## config.mk

```make
export PLATFORM = ihp-sg13g2
export DESIGN_NAME = hazard_stall_controller_flat
export DESIGN_NICKNAME = d
export VERILOG_FILES = /design/src/rtl/hazard_stall_controller_if.sv /design/src/rtl/hazard_stall_controller.sv /design/src/flat_wrapper.sv
export SDC_FILE = /design/constraint.sdc
export NUM_CORES = 1
export LEC_CHECK = 0
export ABC_AREA = 1
export BUFFER_PORTS_ARGS = -buffer_cell sg13g2_buf_4
export CORE_UTILIZATION = 30
export DETAILED_ROUTE_END_ITERATION = 7
export REMOVE_ABC_BUFFERS = 1
export SETUP_SLACK_MARGIN = 0.5
export SLEW_MARGIN = 20
export SYNTH_ARGS = -nofsm -noshare
export SYNTH_HDL_FRONTEND = slang
export SYNTH_SLANG_ARGS = --single-unit
```

## constraint.sdc

```tcl
create_clock -name clk -period 2.25 [get_ports clk]
set_input_delay 0.225 -clock clk [delete_from_list [all_inputs] [get_ports clk]]
set_output_delay 0.225 -clock clk [all_outputs]
set_load 0.02 [all_outputs]
```

## src/rtl/hazard_stall_controller_if.sv

```systemverilog
// Hazard/stall controller bus.
// Groups the pipeline-side hazard inputs and the controller's stall/flush/
// statistics outputs into one bundle.
//   master : pipeline side; drives the ID/EX hazard inputs and observes the controls
//   slave  : controller side; observes the hazard inputs and drives the controls
// Hazard inputs: rs1D, rs2D, rdE, memReadE, pcSrcE, mcStartE
// Controls     : stallF, stallD, stallE, flushD, flushE, bubbleM, mcDoneE, mcBusy
// Statistics   : stallCount (CNT_W bits, saturating)
interface hazard_stall_controller_if #(
    parameter int CNT_W = 32
);
    logic [4:0]       rs1D;
    logic [4:0]       rs2D;
    logic [4:0]       rdE;
    logic             memReadE;
    logic             pcSrcE;
    logic             mcStartE;
    logic             stallF;
    logic             stallD;
    logic             stallE;
    logic             flushD;
    logic             flushE;
    logic             bubbleM;
    logic             mcDoneE;
    logic             mcBusy;
    logic [CNT_W-1:0] stallCount;

    modport master (
        output rs1D, rs2D, rdE, memReadE, pcSrcE, mcStartE,
        input  stallF, stallD, stallE, flushD, flushE, bubbleM, mcDoneE, mcBusy, stallCount
    );

    modport slave (
        input  rs1D, rs2D, rdE, memReadE, pcSrcE, mcStartE,
        output stallF, stallD, stallE, flushD, flushE, bubbleM, mcDoneE, mcBusy, stallCount
    );
endinterface

```

## src/rtl/hazard_stall_controller.sv

```systemverilog
// Pipeline sequencing controller for hazards that EX forwarding cannot resolve:
// load-use (one bubble), taken branch/jump (flush ID and EX) and multi-cycle EX
// ops that hold the front of the pipe for MC_LATENCY cycles. Also counts the
// cycles in which the PC was held.
// Ports:
//   clk  : clock, all state on the rising edge
//   rst  : synchronous reset, active-high; forces every control output to 0
//   bus  : slave side of hazard_stall_controller_if (hazard inputs in,
//          stall/flush/bubble/done/busy controls and stallCount out)
module hazard_stall_controller #(
    parameter int MC_LATENCY = 8,
    parameter int CNT_W      = 32
) (
    input logic                   clk,
    input logic                   rst,
    hazard_stall_controller_if.slave bus
);
    localparam int MCW = $clog2(MC_LATENCY + 1);

    typedef enum logic {
        RUN,
        MC_BUSY
    } state_t;

    state_t           state;
    logic [MCW-1:0]   mc_cnt;
    logic [CNT_W-1:0] stall_count;

    logic load_use;
    logic stall_f, stall_d, stall_e;
    logic flush_d, flush_e, bubble_m;
    logic mc_done, mc_busy;

    function automatic logic [CNT_W-1:0] sat_inc(input logic [CNT_W-1:0] v);
        return (&v) ? v : v + CNT_W'(1);
    endfunction

    // x0 is hard-wired zero, so a load targeting it never creates a dependency.
    assign load_use = bus.memReadE && (bus.rdE != 5'd0) &&
                      ((bus.rdE == bus.rs1D) || (bus.rdE == bus.rs2D));

    always_comb begin
        stall_f  = 1'b0;
        stall_d  = 1'b0;
        stall_e  = 1'b0;
        flush_d  = 1'b0;
        flush_e  = 1'b0;
        bubble_m = 1'b0;
        mc_done  = 1'b0;
        mc_busy  = 1'b0;
        if (!rst) begin
            case (state)
                RUN: begin
                    // Branch redirect wins: the EX op is on the wrong path anyway.
                    if (bus.pcSrcE) begin
                        flush_d = 1'b1;
                        flush_e = 1'b1;
                    end else if (bus.mcStartE) begin
                        stall_f  = 1'b1;
                        stall_d  = 1'b1;
                        stall_e  = 1'b1;
                        bubble_m = 1'b1;
                    end else if (load_use) begin
                        stall_f = 1'b1;
                        stall_d = 1'b1;
                        flush_e = 1'b1;
                    end
                end
                MC_BUSY: begin
                    mc_busy = 1'b1;
                    if (mc_cnt > MCW'(1)) begin
                        stall_f  = 1'b1;
                        stall_d  = 1'b1;
                        stall_e  = 1'b1;
                        bubble_m = 1'b1;
                    end else begin
                        // Last EX cycle: result is valid and advances to MEM.
                        mc_done = 1'b1;
                    end
                end
                default: ;
            endcase
        end
    end

    always_ff @(posedge clk) begin
        if (rst) begin
            state       <= RUN;
            mc_cnt      <= '0;
            stall_count <= '0;
        end else begin
            case (state)
                RUN: begin
                    if (!bus.pcSrcE && bus.mcStartE) begin
                        state  <= MC_BUSY;
                        mc_cnt <= MCW'(MC_LATENCY - 1);
                    end
                end
                MC_BUSY: begin
                    if (mc_cnt > MCW'(1)) begin
                        mc_cnt <= mc_cnt - MCW'(1);
                    end else begin
                        state  <= RUN;
                        mc_cnt <= '0;
                    end
                end
                default: begin
                    state  <= RUN;
                    mc_cnt <= '0;
                end
            endcase
            if (stall_f) begin
                stall_count <= sat_inc(stall_count);
            end
        end
    end

    assign bus.stallF     = stall_f;
    assign bus.stallD     = stall_d;
    assign bus.stallE     = stall_e;
    assign bus.flushD     = flush_d;
    assign bus.flushE     = flush_e;
    assign bus.bubbleM    = bubble_m;
    assign bus.mcDoneE    = mc_done;
    assign bus.mcBusy     = mc_busy;
    assign bus.stallCount = stall_count;
endmodule

```

## src/flat_wrapper.sv

```systemverilog
// flat-port wrapper written by rule: the top's interface ports become plain ports
module hazard_stall_controller_flat 
#(
    parameter int MC_LATENCY = 8,
    parameter int CNT_W      = 32
)
  (clk, rst, bus_rs1D, bus_rs2D, bus_rdE, bus_memReadE, bus_pcSrcE, bus_mcStartE, bus_stallF, bus_stallD, bus_stallE, bus_flushD, bus_flushE, bus_bubbleM, bus_mcDoneE, bus_mcBusy, bus_stallCount);
  hazard_stall_controller_if #(.CNT_W(CNT_W)) bus_i ();
  input logic clk;
  input logic rst;
  input wire logic [$bits(bus_i.rs1D)-1:0] bus_rs1D;
  input wire logic [$bits(bus_i.rs2D)-1:0] bus_rs2D;
  input wire logic [$bits(bus_i.rdE)-1:0] bus_rdE;
  input wire logic [$bits(bus_i.memReadE)-1:0] bus_memReadE;
  input wire logic [$bits(bus_i.pcSrcE)-1:0] bus_pcSrcE;
  input wire logic [$bits(bus_i.mcStartE)-1:0] bus_mcStartE;
  output wire logic [$bits(bus_i.stallF)-1:0] bus_stallF;
  output wire logic [$bits(bus_i.stallD)-1:0] bus_stallD;
  output wire logic [$bits(bus_i.stallE)-1:0] bus_stallE;
  output wire logic [$bits(bus_i.flushD)-1:0] bus_flushD;
  output wire logic [$bits(bus_i.flushE)-1:0] bus_flushE;
  output wire logic [$bits(bus_i.bubbleM)-1:0] bus_bubbleM;
  output wire logic [$bits(bus_i.mcDoneE)-1:0] bus_mcDoneE;
  output wire logic [$bits(bus_i.mcBusy)-1:0] bus_mcBusy;
  output wire logic [$bits(bus_i.stallCount)-1:0] bus_stallCount;
  assign bus_i.rs1D = bus_rs1D;
  assign bus_i.rs2D = bus_rs2D;
  assign bus_i.rdE = bus_rdE;
  assign bus_i.memReadE = bus_memReadE;
  assign bus_i.pcSrcE = bus_pcSrcE;
  assign bus_i.mcStartE = bus_mcStartE;
  assign bus_stallF = bus_i.stallF;
  assign bus_stallD = bus_i.stallD;
  assign bus_stallE = bus_i.stallE;
  assign bus_flushD = bus_i.flushD;
  assign bus_flushE = bus_i.flushE;
  assign bus_bubbleM = bus_i.bubbleM;
  assign bus_mcDoneE = bus_i.mcDoneE;
  assign bus_mcBusy = bus_i.mcBusy;
  assign bus_stallCount = bus_i.stallCount;
  hazard_stall_controller #(.MC_LATENCY(MC_LATENCY), .CNT_W(CNT_W)) u_core (.clk(clk), .rst(rst), .bus(bus_i));
endmodule
```

## Word level (Yosys, flattened, before mapping)

Index checks and enable logic that the tools add are counted.

| storage, ports and cells | value |
|---|---|
| register bits after elaboration | 37 |
| bits in latches | 0 |
| RAM bits | 0 |
| bits in read-only memories | 0 |
| input port bits | 20 |
| output and inout port bits | 40 |
| logic and storage cells | 46 |
| memories kept | 0 |

| cells by class | value |
|---|---|
| add/sub/neg operators | 2 |
| $mul | 0 |
| div/mod/pow operators | 0 |
| magnitude comparators | 1 |
| equality and inequality tests | 3 |
| shift operators | 0 |
| muxes and demuxes | 27 |
| bitwise operators | 2 |
| reduce and logical (&&, ||, !) cells | 8 |

Operator list:

| cell | count |
|---|---|
| adder 32 x 1 -> 32 bit, second input constant | 1 |
| AND reduction 32 bit | 1 |
| two-way mux 1 bit | 21 |
| equality test 5 bit | 2 |
| two-way mux 4 bit | 2 |
| case mux 4 bit (2 select lines) | 1 |
| case mux 1 bit (2 select lines) | 3 |
| nonzero test 5 bit | 1 |
| > comparator 4 x 1 -> 1 bit, second input constant | 1 |
| subtractor 4 x 1 -> 4 bit, second input constant | 1 |
| logical AND 1 bit | 3 |
| != test 2 x 1 -> 1 bit, second input constant | 1 |
| NOT 1 bit | 2 |
| AND reduction 2 bit | 1 |
| logical NOT 1 bit | 1 |
| logical OR 1 bit | 1 |

## Longest topological paths before layout

Gate-level depths: netlist of run 1.

| depth | value |
|---|---|
| depth after elaboration | 9 |
| mapped depth | 16 |
| depth with buffers taken out | 15 |

## Worst setup path before layout of run 1

Ideal clock, no wire load.

| timing path | value |
|---|---|
| path kind | register -> register |
| start | register u_core.stall_count[1] (netlist: u_core.bus.stallCount[1]) |
| end | register u_core.stall_count[18] (netlist: u_core.bus.stallCount[18]) |
| setup time | 0.126 ns |
| arrival time | 1.956 ns |
| required time | 2.124 ns |
| path slack | 0.167 ns |
| cell stages (with the launch flop) | 16 |
| buffers on the path | 2 |
| clock period less this slack | 2.083 ns |
| cells stage by stage | dfrbpq_1 > nand2_2 > nor3_2 > nand4_1 > nor3_2 > nand4_1 > nor3_2 > nand2_2 > nor3_2 > nand3_1 > nor3_2 > nand3_1 > buf_4 > buf_8 > and2_1 > nor3_2 |

| between the ends | value |
|---|---|
| cells in the longest elaborated chain, start to end | 3 |
| elaborated cells between the ends (all ways) | 4 |
| classes of those cells | add/sub: 1; bitwise: 1; reduce/logical: 2 |

RTL lines:

| what | line | source |
|---|---|---|
| start: declaration | hazard_stall_controller.sv:27 | `logic [CNT_W-1:0] stall_count;` |
| start signal: assignment | hazard_stall_controller.sv:113 | `stall_count <= sat_inc(stall_count);` |
| branches (longest 3 deep; another with adder 32 x 1 -> 32 bit) | - |  |

Several ways; the timed one is not identified.
A chain may end at the register's enable or synchronous reset.

## Worst setup path after layout of run 1

| timing path | value |
|---|---|
| start | register u_core.stall_count[1] (netlist: u_core.bus.stallCount[1]) |
| end | register u_core.stall_count[3] (netlist: u_core.bus.stallCount[3]) |

Same word-level chain as after synthesis.

==> flow_metrics.tcl, run 1 <==
set metrics [dict create \
    holdCritStartpoint "rst" \
    core_area_um2 13300 \
    leakagePower_nw 464 \
    crit_path_end_kind "register" \
    area_growth_pct 55.7 \
    post_drt_wl_per_cell_um 21.0 \
    tightest_slew_ps 251 \
    cts_max_path_buffers 2 \
    rsz0062_at_grt "true" \
    grt_use_metal4_pct 0.311 \
    hpwl_mm 7.18 \
    netlist_instances 314 \
    num_vias 2608 \
    fmax_ghz 0.441 \
    report.final.slew_viol_count 0 \
    netlist_top_cells_area "dfrbpq_1 43%, nand2_1 9.7%, nor2_1 7.8%, a21oi_1 5.8%, nand3_1 5.6%" \
    swShare_pct 18.5 \
    cts.sinks 37 \
    cts_tree "done" \
    report.final.hold_viol_count 0 \
    ys_ff_latch 37 \
    max_slew_margin_pct 90.0 \
    place_ws_ps 84.6 \
    start_util_pct 31.5 \
    clockPowerShare_pct 21.5 \
    fp.dieH_um 153 \
    wirelength_mm 10.5 \
    min_path_cells 2 \
    grt_busiest_layer "Metal2" \
    die_w_um 153 \
    min_period_over_period_pct 101 \
    num_rows 30 \
    routed_via_density 5.21 \
    cpPeakStageDelay_ps 200 \
    insertion_delay_ps 230 \
    worst_path_max_delay_cell "dfrbpq_2" \
    globalplace.congestion 0.514 \
    fin_tns_setup_ps -16.0 \
    setup_viol 1 \
    r2r-end "u_core.bus.stallCount[3]" \
    finalClockSkew_ps 5.51 \
    power.internal_w 0.00115 \
    setup.worst_path.class "register to register" \
    yosysTopAreaCell "dfrbpq_1" \
    r2r_slack_ps -20 \
    combPwrFrac_pct 12.9 \
    power_density_nw_per_um2 216 \
    cts_buffers 9 \
    drt_iter0_markers 223 \
    first_pass_iters 4 \
    gr-usage-metal2_pct 15.2 \
    cap_violations 0 \
    clk_pin_slew_ps 40 \
    ys_warn_count 1 \
    power_frac_seq_pct 65.6 \
    antenna_cells 0 \
    critPathArrivalTime_ps 2370 \
    crit_top_cell "buf_1" \
    drc 0 \
    holdWs_ps 157 \
    setup_ws_ps -16.0 \
    syn_area_um2 4200 \
    well_tap_count 0 \
    worstPathRequired_ps 2360 \
    overflow 0 \
    synth_seq_area_share_pct 43.2 \
    drt.antenna.violating_nets 0 \
    cp-start-kind "register" \
    grt_antenna_before_repair 0 \
    status "finished, violations left" \
    use_metal3_pct 8.73 \
    drive_gt1_share_pct 31.7 \
    die_area_um2 23500 \
    drv_fanout 0 \
    fin_nets 520 \
    root_buffer "buf_4" \
    grt_start_max_net_pins 9 \
    fin_crit_ps 2270 \
    top_level_ports 60 \
    syn_avg_cell_area_um2 13.4 \
    power.switching_w 0.000261 \
    failed_checks "negative setup slack" \
    io_buffers 59 \
    grt_pass1_vias 2529 \
    grt_use_total_pct 5.85 \
    postLayoutCoreUtil_pct 49.0 \
    synth_top_cell_area_share_pct 43.2 \
    grt_pass1_wl_mm 15.7 \
    ys.flop_type "dfrbpq_1" \
    cts_htree_levels 3 \
    min_to "u_core.mc_cnt[2]" \
    vdd_drop_max_mv 2.32 \
    cts_hold_buffers 0 \
    reg2reg_depth 29 \
    hold_class "primary input to register" \
    ys_types 27 \
    r2r-start "u_core.bus.stallCount[1]" \
    cp_max_fo 2 \
]
[layer usage]
| layer | share of wire (%) | routed length, um |
|---|---|---|
| Metal4 | 5.5 | 582 |
| Metal5 | 0.17 | 18 |
| Metal3 | 38 | 4000 |
| Metal2 | 56 | 5910 |
[synthesized netlist by cell type (3+ instances only)]
cell type	number
a21oi_1	27
a22oi_1	3
and2_1	4
buf_1	7
buf_2	3
dfrbpq_1	37
inv_1	41
nand2_1	56
nand2_2	3
nand3_1	26
nand4_1	7
nor2_1	45
nor2b_1	10
nor3_1	3
nor3_2	9
o21ai_1	5
xnor2_1	10
xor2_1	3
[placed cells by master, fill, tap and decap left out, types with 3 or more instances in the layout]
master / instances
a21oi_1: 12
a21oi_2: 15
a22oi_1: 3
and2_1: 4
buf_1: 72
buf_16: 5
buf_2: 9
buf_4: 70
buf_8: 6
dfrbpq_1: 32
dfrbpq_2: 5
inv_1: 40
inv_2: 3
nand2_1: 33
nand2_2: 26
nand3_1: 26
nand4_1: 7
nor2_1: 39
nor2_2: 6
nor2b_1: 8
nor3_1: 3
nor3_2: 9
o21ai_1: 5
tiehi: 37
xnor2_1: 10
xor2_1: 3
[state kept, by name (all words and copies together), names as in the netlist]
signal,cells
u_core.state,1
u_core.mc_cnt,4
u_core.bus.stallCount,32
[cell families (layout without fill, tap and decap cells)]
family          count (synthesis)  after routing  share of synthesized area [%]
flops                          37             37                           43.2
other cells                     1             37                          0.173
buf+inv                        56            207                           9.16
compound gates                 39             39                           8.99
simple gates                  168            168                           34.0
xor+xnor                       13             13                           4.49
[metrics by stage]
stage / cell area, um2 / std cells / power, W
after floorplan: 4310 / 336 / 0.00101
after global placement: 5330 / 418 / 0.00108
after detailed placement: 5330 / 418 / 0.00108
after CTS: 6050 / 491 / 0.00139
after global routing: 6540 / 501 / 0.00147
final: 6540 / 501 / 0.00141
[critical path: cells and delay by family, from the launching register on]
family                 cells  cell delay [ps]
AOI/OAI and AO/OA          1              110
DFF                        1              200
and+or+nand+nor            5              310
buffers and inverters     23             1510
[power groups by stage]
stage / clock network (W) / registers [W] / logic, W
2_1_floorplan: 0 / 0.000937 / 0.0000687
6_report: 0.000304 / 0.000925 / 0.000182
3_5_place_dp: 0 / 0.000933 / 0.000146
5_1_grt: 0.000345 / 0.000926 / 0.000200
4_1_cts: 0.000313 / 0.000923 / 0.000156
3_3_place_gp: 0 / 0.000934 / 0.000144
[timing repair]
item | CTS | global route
cloned | 0 | 0
resized for setup | 26 | 73
setup buffers | 61 | 10
endpoints found under the setup margin | 34 | 34
pin swaps | 11 | 30
[area by class of cell]
cell class | count | area [um2]
fill | 802 | 6800
clock buffer | 9 | 131
tie | 37 | 269
timing repair buffer | 153 | 1860
inverter | 42 | 245
clock inverter | 3 | 16.3
sequential | 37 | 1820
multi-input combinational | 220 | 2200
[worst max path at each step]
| stage | start | to | slack (ps) |
|---|---|---|---|
| after global placement | u_core.bus.stallCount[1] | u_core.bus.stallCount[9] | 200 |
| after CTS | u_core.bus.stallCount[0] | u_core.bus.stallCount[23] | 190 |
| after global routing | u_core.bus.stallCount[1] | u_core.bus.stallCount[3] | -180 |
| after floorplan | u_core.bus.stallCount[1] | u_core.bus.stallCount[10] | -760 |
| final | u_core.bus.stallCount[1] | u_core.bus.stallCount[3] | -20 |
| after detailed placement | u_core.bus.stallCount[1] | u_core.bus.stallCount[5] | 80 |
(Power assumes the default switching activity.)
==> run 2, diff against run 1 <==
--- a/config.mk
+++ b/config.mk
@@ -10,7 +10,6 @@
 export CORE_UTILIZATION = 30
 export DETAILED_ROUTE_END_ITERATION = 7
 export REMOVE_ABC_BUFFERS = 1
-export SETUP_SLACK_MARGIN = 0.5
 export SLEW_MARGIN = 20
 export SYNTH_ARGS = -nofsm -noshare
 export SYNTH_HDL_FRONTEND = slang
==> run 2 against run 1 <==
The run now ends clean. Sequential share of layout area up 4.1 points. Global-route usage down 0.68 points. Wire length down 16%. Sequential power about the same. Design area down 13%. Combinational power down 15%. Maximum frequency up 3.2%. Non-clock buffer count down 59. First-iteration DRC count down 39%. Worst hold slack worse by 1.8 ps. Critical endpoint is now u_core.bus.stallCount[23]. Largest power group unchanged. Highest routed layer is now Metal4.
==> flow_metrics.tcl, run 2 (same netlist as run 1, synthesis figures left out) <==
set metrics [dict create \
    cp-start-kind "register" \
    critPathArrivalTime_ps 2300 \
    wl_metal3_mm 3.71 \
    crit_start "u_core.bus.stallCount[0]" \
    routed_via_density 5.17 \
    hold_class "primary input to register" \
    fin_nets 461 \
    crit_top_cell "nor3_2" \
    endpoint "u_core.bus.stallCount[23]" \
    well_tap_count 0 \
    core_area_um2 13300 \
    status "complete, no violations" \
    cpPeakStageDelay_ps 200 \
    worstPathRequired_ps 2350 \
    drt_iter0_markers 137 \
    final_cell_area_um2 5690 \
    clk_pin_slew_ps 40 \
    cts_htree_levels 3 \
    power_density_nw_per_um2 243 \
    grt_antenna_before_repair 0 \
    die_w_um 153 \
    report.final.slew_viol_count 0 \
    metal4_wirelength_um 123 \
    overflow 0 \
    report.final.hold_viol_count 0 \
    grt_start_max_net_pins 9 \
    layout_commonest_cell "buf_4" \
    wl_metal2_mm 4.97 \
    drv_fanout 0 \
    fin_tns_setup_ps 0 \
    crit_path_end_kind "register" \
    cap_violations 0 \
    die_area_um2 23500 \
    cts.sinks 37 \
    dp.cells 418 \
    r2r-start "u_core.bus.stallCount[0]" \
    rsz0062_at_grt "true" \
    cts_tree "done" \
    setup.worst_path.class "register to register" \
    cp_max_fo 6 \
    leakagePower_nw 502 \
    drt.antenna.violating_nets 0 \
    top_level_ports 60 \
    cts_buffers 9 \
    vdd_drop_max_mv 2.76 \
    max_slew_margin_pct 91.6 \
    root_buffer "buf_4" \
    placed_area_um2 5330 \
    globalplace.congestion 0.514 \
    cts_hold_buffers 0 \
    r2r-end "u_core.bus.stallCount[23]" \
    min_period_over_period_pct 97.6 \
    io_buffers 59 \
    finalPower_w 0.00138 \
    stdcell_count 442 \
    fp.dieH_um 153 \
    reg2reg_depth 16 \
    drive_gt1_share_pct 22.4 \
    cts_max_path_buffers 2 \
    fmax_ghz 0.455 \
    post_drt_wl_per_cell_um 19.9 \
    largest_register_ffs 32 \
    area_growth_pct 35.4 \
    tightest_slew_ps 209 \
    grt_pass1_wl_mm 13.9 \
    num_rows 30 \
    num_vias 2287 \
    start_util_pct 31.5 \
    setup_viol 0 \
    grt_use_total_pct 5.18 \
    crit_chain "nand2_2, nor3_2, nand4_1, nor3_2, nand4_1, nor3_2, nand2_2, nor3_2, nand3_1, nor3_2, nand3_1, buf_1, nand2_2, buf_8, nand2_2, a21oi_2" \
    most-common-layout-cells "71 x buf_4, 53 x nand2_1, 44 x nor2_1" \
    worst_path_max_delay_cell "dfrbpq_2" \
    wirelength_mm 8.80 \
    finalClockSkew_ps 5.39 \
    insertion_delay_ps 230 \
    hpwl_mm 7.18 \
    antenna_cells 0 \
    drc 0 \
    fin_crit_ps 2200 \
    postLayoutCoreUtil_pct 42.6 \
    r2r_slack_ps 50 \
    first_pass_iters 4 \
    grt_pass1_vias 2233 \
]
## run 2: cell types whose count changed in the layout (fill, tap and decap cells not counted), moves of 9 or more
cell / change
nand2_1: +20
a21oi_2: -13
buf_2: -9
a21oi_1: +13
buf_1: -44
nand2_2: -20
## run 2: worst max-delay path, delay by kind of cell, from the launching register on
| kind | cells | cell delay [ps] |
|---|---|---|
| compound gates | 1 | 80 |
| buf+inv | 2 | 210 |
| flops | 1 | 200 |
| simple gates | 13 | 1560 |
## run 2: worst min path at each step
stage	from	to	slack (ps)	cells after the start
floorplan	u_core.mc_cnt[3]	u_core.mc_cnt[3]	260	2
global placement	u_core.mc_cnt[3]	u_core.mc_cnt[3]	280	2
detailed placement	u_core.mc_cnt[3]	u_core.mc_cnt[3]	300	2
CTS	rst	u_core.mc_cnt[2]	150	2
global route	rst	u_core.mc_cnt[2]	140	2
finish	rst	u_core.mc_cnt[2]	160	2
## run 2: what timing repair did
| item | 4_1_cts | 5_1_grt |
|---|---|---|
| endpoints found under the setup margin | 0 | 30 |
| setup buffers | 0 | 13 |
| resized for setup | 0 | 27 |
## run 2: metrics by stage
step	setup slack (ps)	hold slack, ps
2_1_floorplan	-764	264
3_3_place_gp	204	284
3_5_place_dp	84.6	295
4_1_cts	66.6	148
5_1_grt	-93.0	139
6_report	54.5	155
## run 2: report_power, final
part           total, W  internal (W)  switching [W]
logic          0.000154     0.0000689      0.0000851
registers      0.000923      0.000912      0.0000104
clock network  0.000303      0.000150       0.000152
total           0.00138       0.00113       0.000248
## run 2: metal layers
metal	global-route usage, %	vias up	part of all wire, %
Metal3	8.27	35	42
Metal5	0	-	0
Metal2	13.0	1001	56
Metal4	0	0	1.4
Metal1	-	1251	-
## run 2: layout make-up
cell class / count / area (um2)
Inverter: 42 / 232
Timing Repair Buffer: 94 / 1200
Clock buffer: 9 / 131
Sequential cell: 37 / 1820
Clock inverter: 3 / 16.3
Multi-Input combinational cell: 220 / 2020
Tie cell: 37 / 269
Fill cell: 859 / 7650
==> run 3, diff against run 2 <==
--- a/config.mk
+++ b/config.mk
@@ -9,6 +9,7 @@
 export BUFFER_PORTS_ARGS = -buffer_cell sg13g2_buf_4
 export CORE_UTILIZATION = 30
 export DETAILED_ROUTE_END_ITERATION = 7
+export PLACE_DENSITY = 0.47
 export REMOVE_ABC_BUFFERS = 1
 export SLEW_MARGIN = 20
 export SYNTH_ARGS = -nofsm -noshare
==> run 3 against run 2 <==
Wire length grew 0.70%. Global-route usage increased by 0.22 points. Via count is 3.3% lower. Critical path depth is the same. Cell count decreased by 0.23%. Clock power up 2%. Register-to-register slack barely moved. Sequential share of layout area rose by 0.14 points. Setup slack gained 5.2 ps. Largest power group unchanged.
==> flow_metrics.tcl, run 3 (same netlist as run 1, synthesis figures left out) <==
set metrics [dict create \
    area_growth_pct 35.0 \
    globalplace.congestion 0.491 \
    final_cell_area_um2 5670 \
    insertion_delay_ps 230 \
    fmax_ghz 0.457 \
    cts_tree "done" \
    cts_buffers 9 \
    die_w_um 153 \
    largest_register_ffs 32 \
    cp_max_fo 8 \
    postLayoutCoreUtil_pct 42.5 \
    fin_nets 460 \
    first_pass_iters 4 \
    wl_metal2_mm 5.01 \
    r2r-start "u_core.bus.stallCount[0]" \
    holdWs_ps 268 \
    drc 0 \
    grt_use_total_pct 5.39 \
    leakagePower_nw 496 \
    wl_metal3_mm 3.83 \
    drt.antenna.violating_nets 0 \
    crit_start "u_core.bus.stallCount[0]" \
    power_density_nw_per_um2 244 \
    num_vias 2212 \
    vdd_drop_max_mv 2.25 \
    cts_max_path_buffers 2 \
    setup.worst_path.class "register to register" \
    clk_pin_slew_ps 40 \
    drv_fanout 0 \
    most-common-layout-cells "71 x buf_4, 53 x nand2_1, 44 x inv_1, 44 x nor2_1, 37 x tiehi" \
    grt_start_max_net_pins 9 \
    finalPower_w 0.00138 \
    antenna_cells 0 \
    critPathArrivalTime_ps 2300 \
    r2r-end "u_core.bus.stallCount[5]" \
    root_buffer "buf_4" \
    reg2reg_depth 16 \
    start_util_pct 31.5 \
    rsz0062_at_grt "true" \
    place_ws_ps 23.6 \
    max_slew_margin_pct 91.6 \
    cap_violations 0 \
    cp-start-kind "register" \
    r2r_slack_ps 60 \
    drive_gt1_share_pct 22.9 \
    report.final.slew_viol_count 0 \
    metal4_wirelength_um 22 \
    hold_class "primary input to register" \
    tightest_slew_ps 212 \
    wirelength_mm 8.86 \
    core_area_um2 13300 \
    top_level_ports 60 \
    hpwl_mm 7.14 \
    min_period_over_period_pct 97.3 \
    cts.sinks 37 \
    routed_via_density 5.02 \
    num_rows 30 \
    worstPathRequired_ps 2360 \
    cts_htree_levels 3 \
    endpoint "u_core.bus.stallCount[5]" \
    grt_pass1_vias 2326 \
    grt_antenna_before_repair 0 \
    status "complete, no violations" \
    io_buffers 59 \
    drt_iter0_markers 115 \
    post_drt_wl_per_cell_um 20.1 \
    well_tap_count 0 \
    fin_crit_ps 2190 \
    setup_viol 0 \
    finalClockSkew_ps 5.47 \
    overflow 0 \
    report.final.hold_viol_count 0 \
    placed_area_um2 5350 \
    grt_pass1_wl_mm 14.3 \
    layout_commonest_cell "buf_4" \
    fp.dieH_um 153 \
    setup_ws_ps 59.7 \
    crit_path_end_kind "register" \
    die_area_um2 23500 \
]
==> run 3: cell types whose count changed in the layout (fill, tap and decap cells not counted), sizes merged <==
| cell | delta |
|---|---|
| buf | -1 |
==> run 3: per-layer routing <==
layer	up-vias	GRT usage (%)	part of all wire [%]
Metal5	-	0	0
Metal4	0	0	0.25
Metal3	4	8.70	43
Metal2	960	13.4	57
Metal1	1248	-	-
==> run 3: per-stage QoR <==
step	TNS, ps	std cells
final	0	441
after global routing	-3280	441
after CTS	0	432
after detailed placement	0	420
after global placement	0	420
after floorplan	-16530	336
==> run 3: cell type report <==
cell class	count	area, um2
Multi-Input combinational cell	220	2020
Sequential cell	37	1820
Tie cell	37	269
Clock buffer	9	131
Inverter	42	230
Timing Repair Buffer	93	1180
Fill cell	886	7670
Clock inverter	3	16.3
==> run 3: worst min-delay path by stage <==
stage | from | to | slack [ps] | cells past startpoint
final | rst | u_core.bus.stallCount[23] | 270 | 3
after global routing | rst | u_core.bus.stallCount[23] | 270 | 3
after CTS | rst | u_core.bus.stallCount[23] | 270 | 3
after detailed placement | u_core.mc_cnt[3] | u_core.mc_cnt[3] | 290 | 2
after global placement | u_core.mc_cnt[3] | u_core.mc_cnt[3] | 290 | 2
after floorplan | u_core.mc_cnt[3] | u_core.mc_cnt[3] | 260 | 2
==> run 3: timing repair <==
item	in CTS	in global routing
hold buffers	0	0
pin swaps	0	10
setup endpoints to repair	1	31
resized for setup	1	25
setup buffers	0	9
==> run 3: power breakdown <==
part | internal [W] | total, W | switching, W
logic | 0.0000674 | 0.000152 | 0.0000841
registers | 0.000913 | 0.000923 | 0.0000105
clock network | 0.000151 | 0.000308 | 0.000158
==> run 3: worst max-delay path, cell delays in order, from the launching register on <==
cell,delay [ps]
dfrbpq_2,200
nand2_2,70
nor3_2,130
nand4_1,180
nor3_2,160
nand4_1,180
nor3_2,170
nand2_2,100
nor3_2,110
nand3_1,140
nor3_2,120
nand3_1,110
buf_4,130
buf_4,100
nand2_1,50
nand2_1,60
nor2_1,60
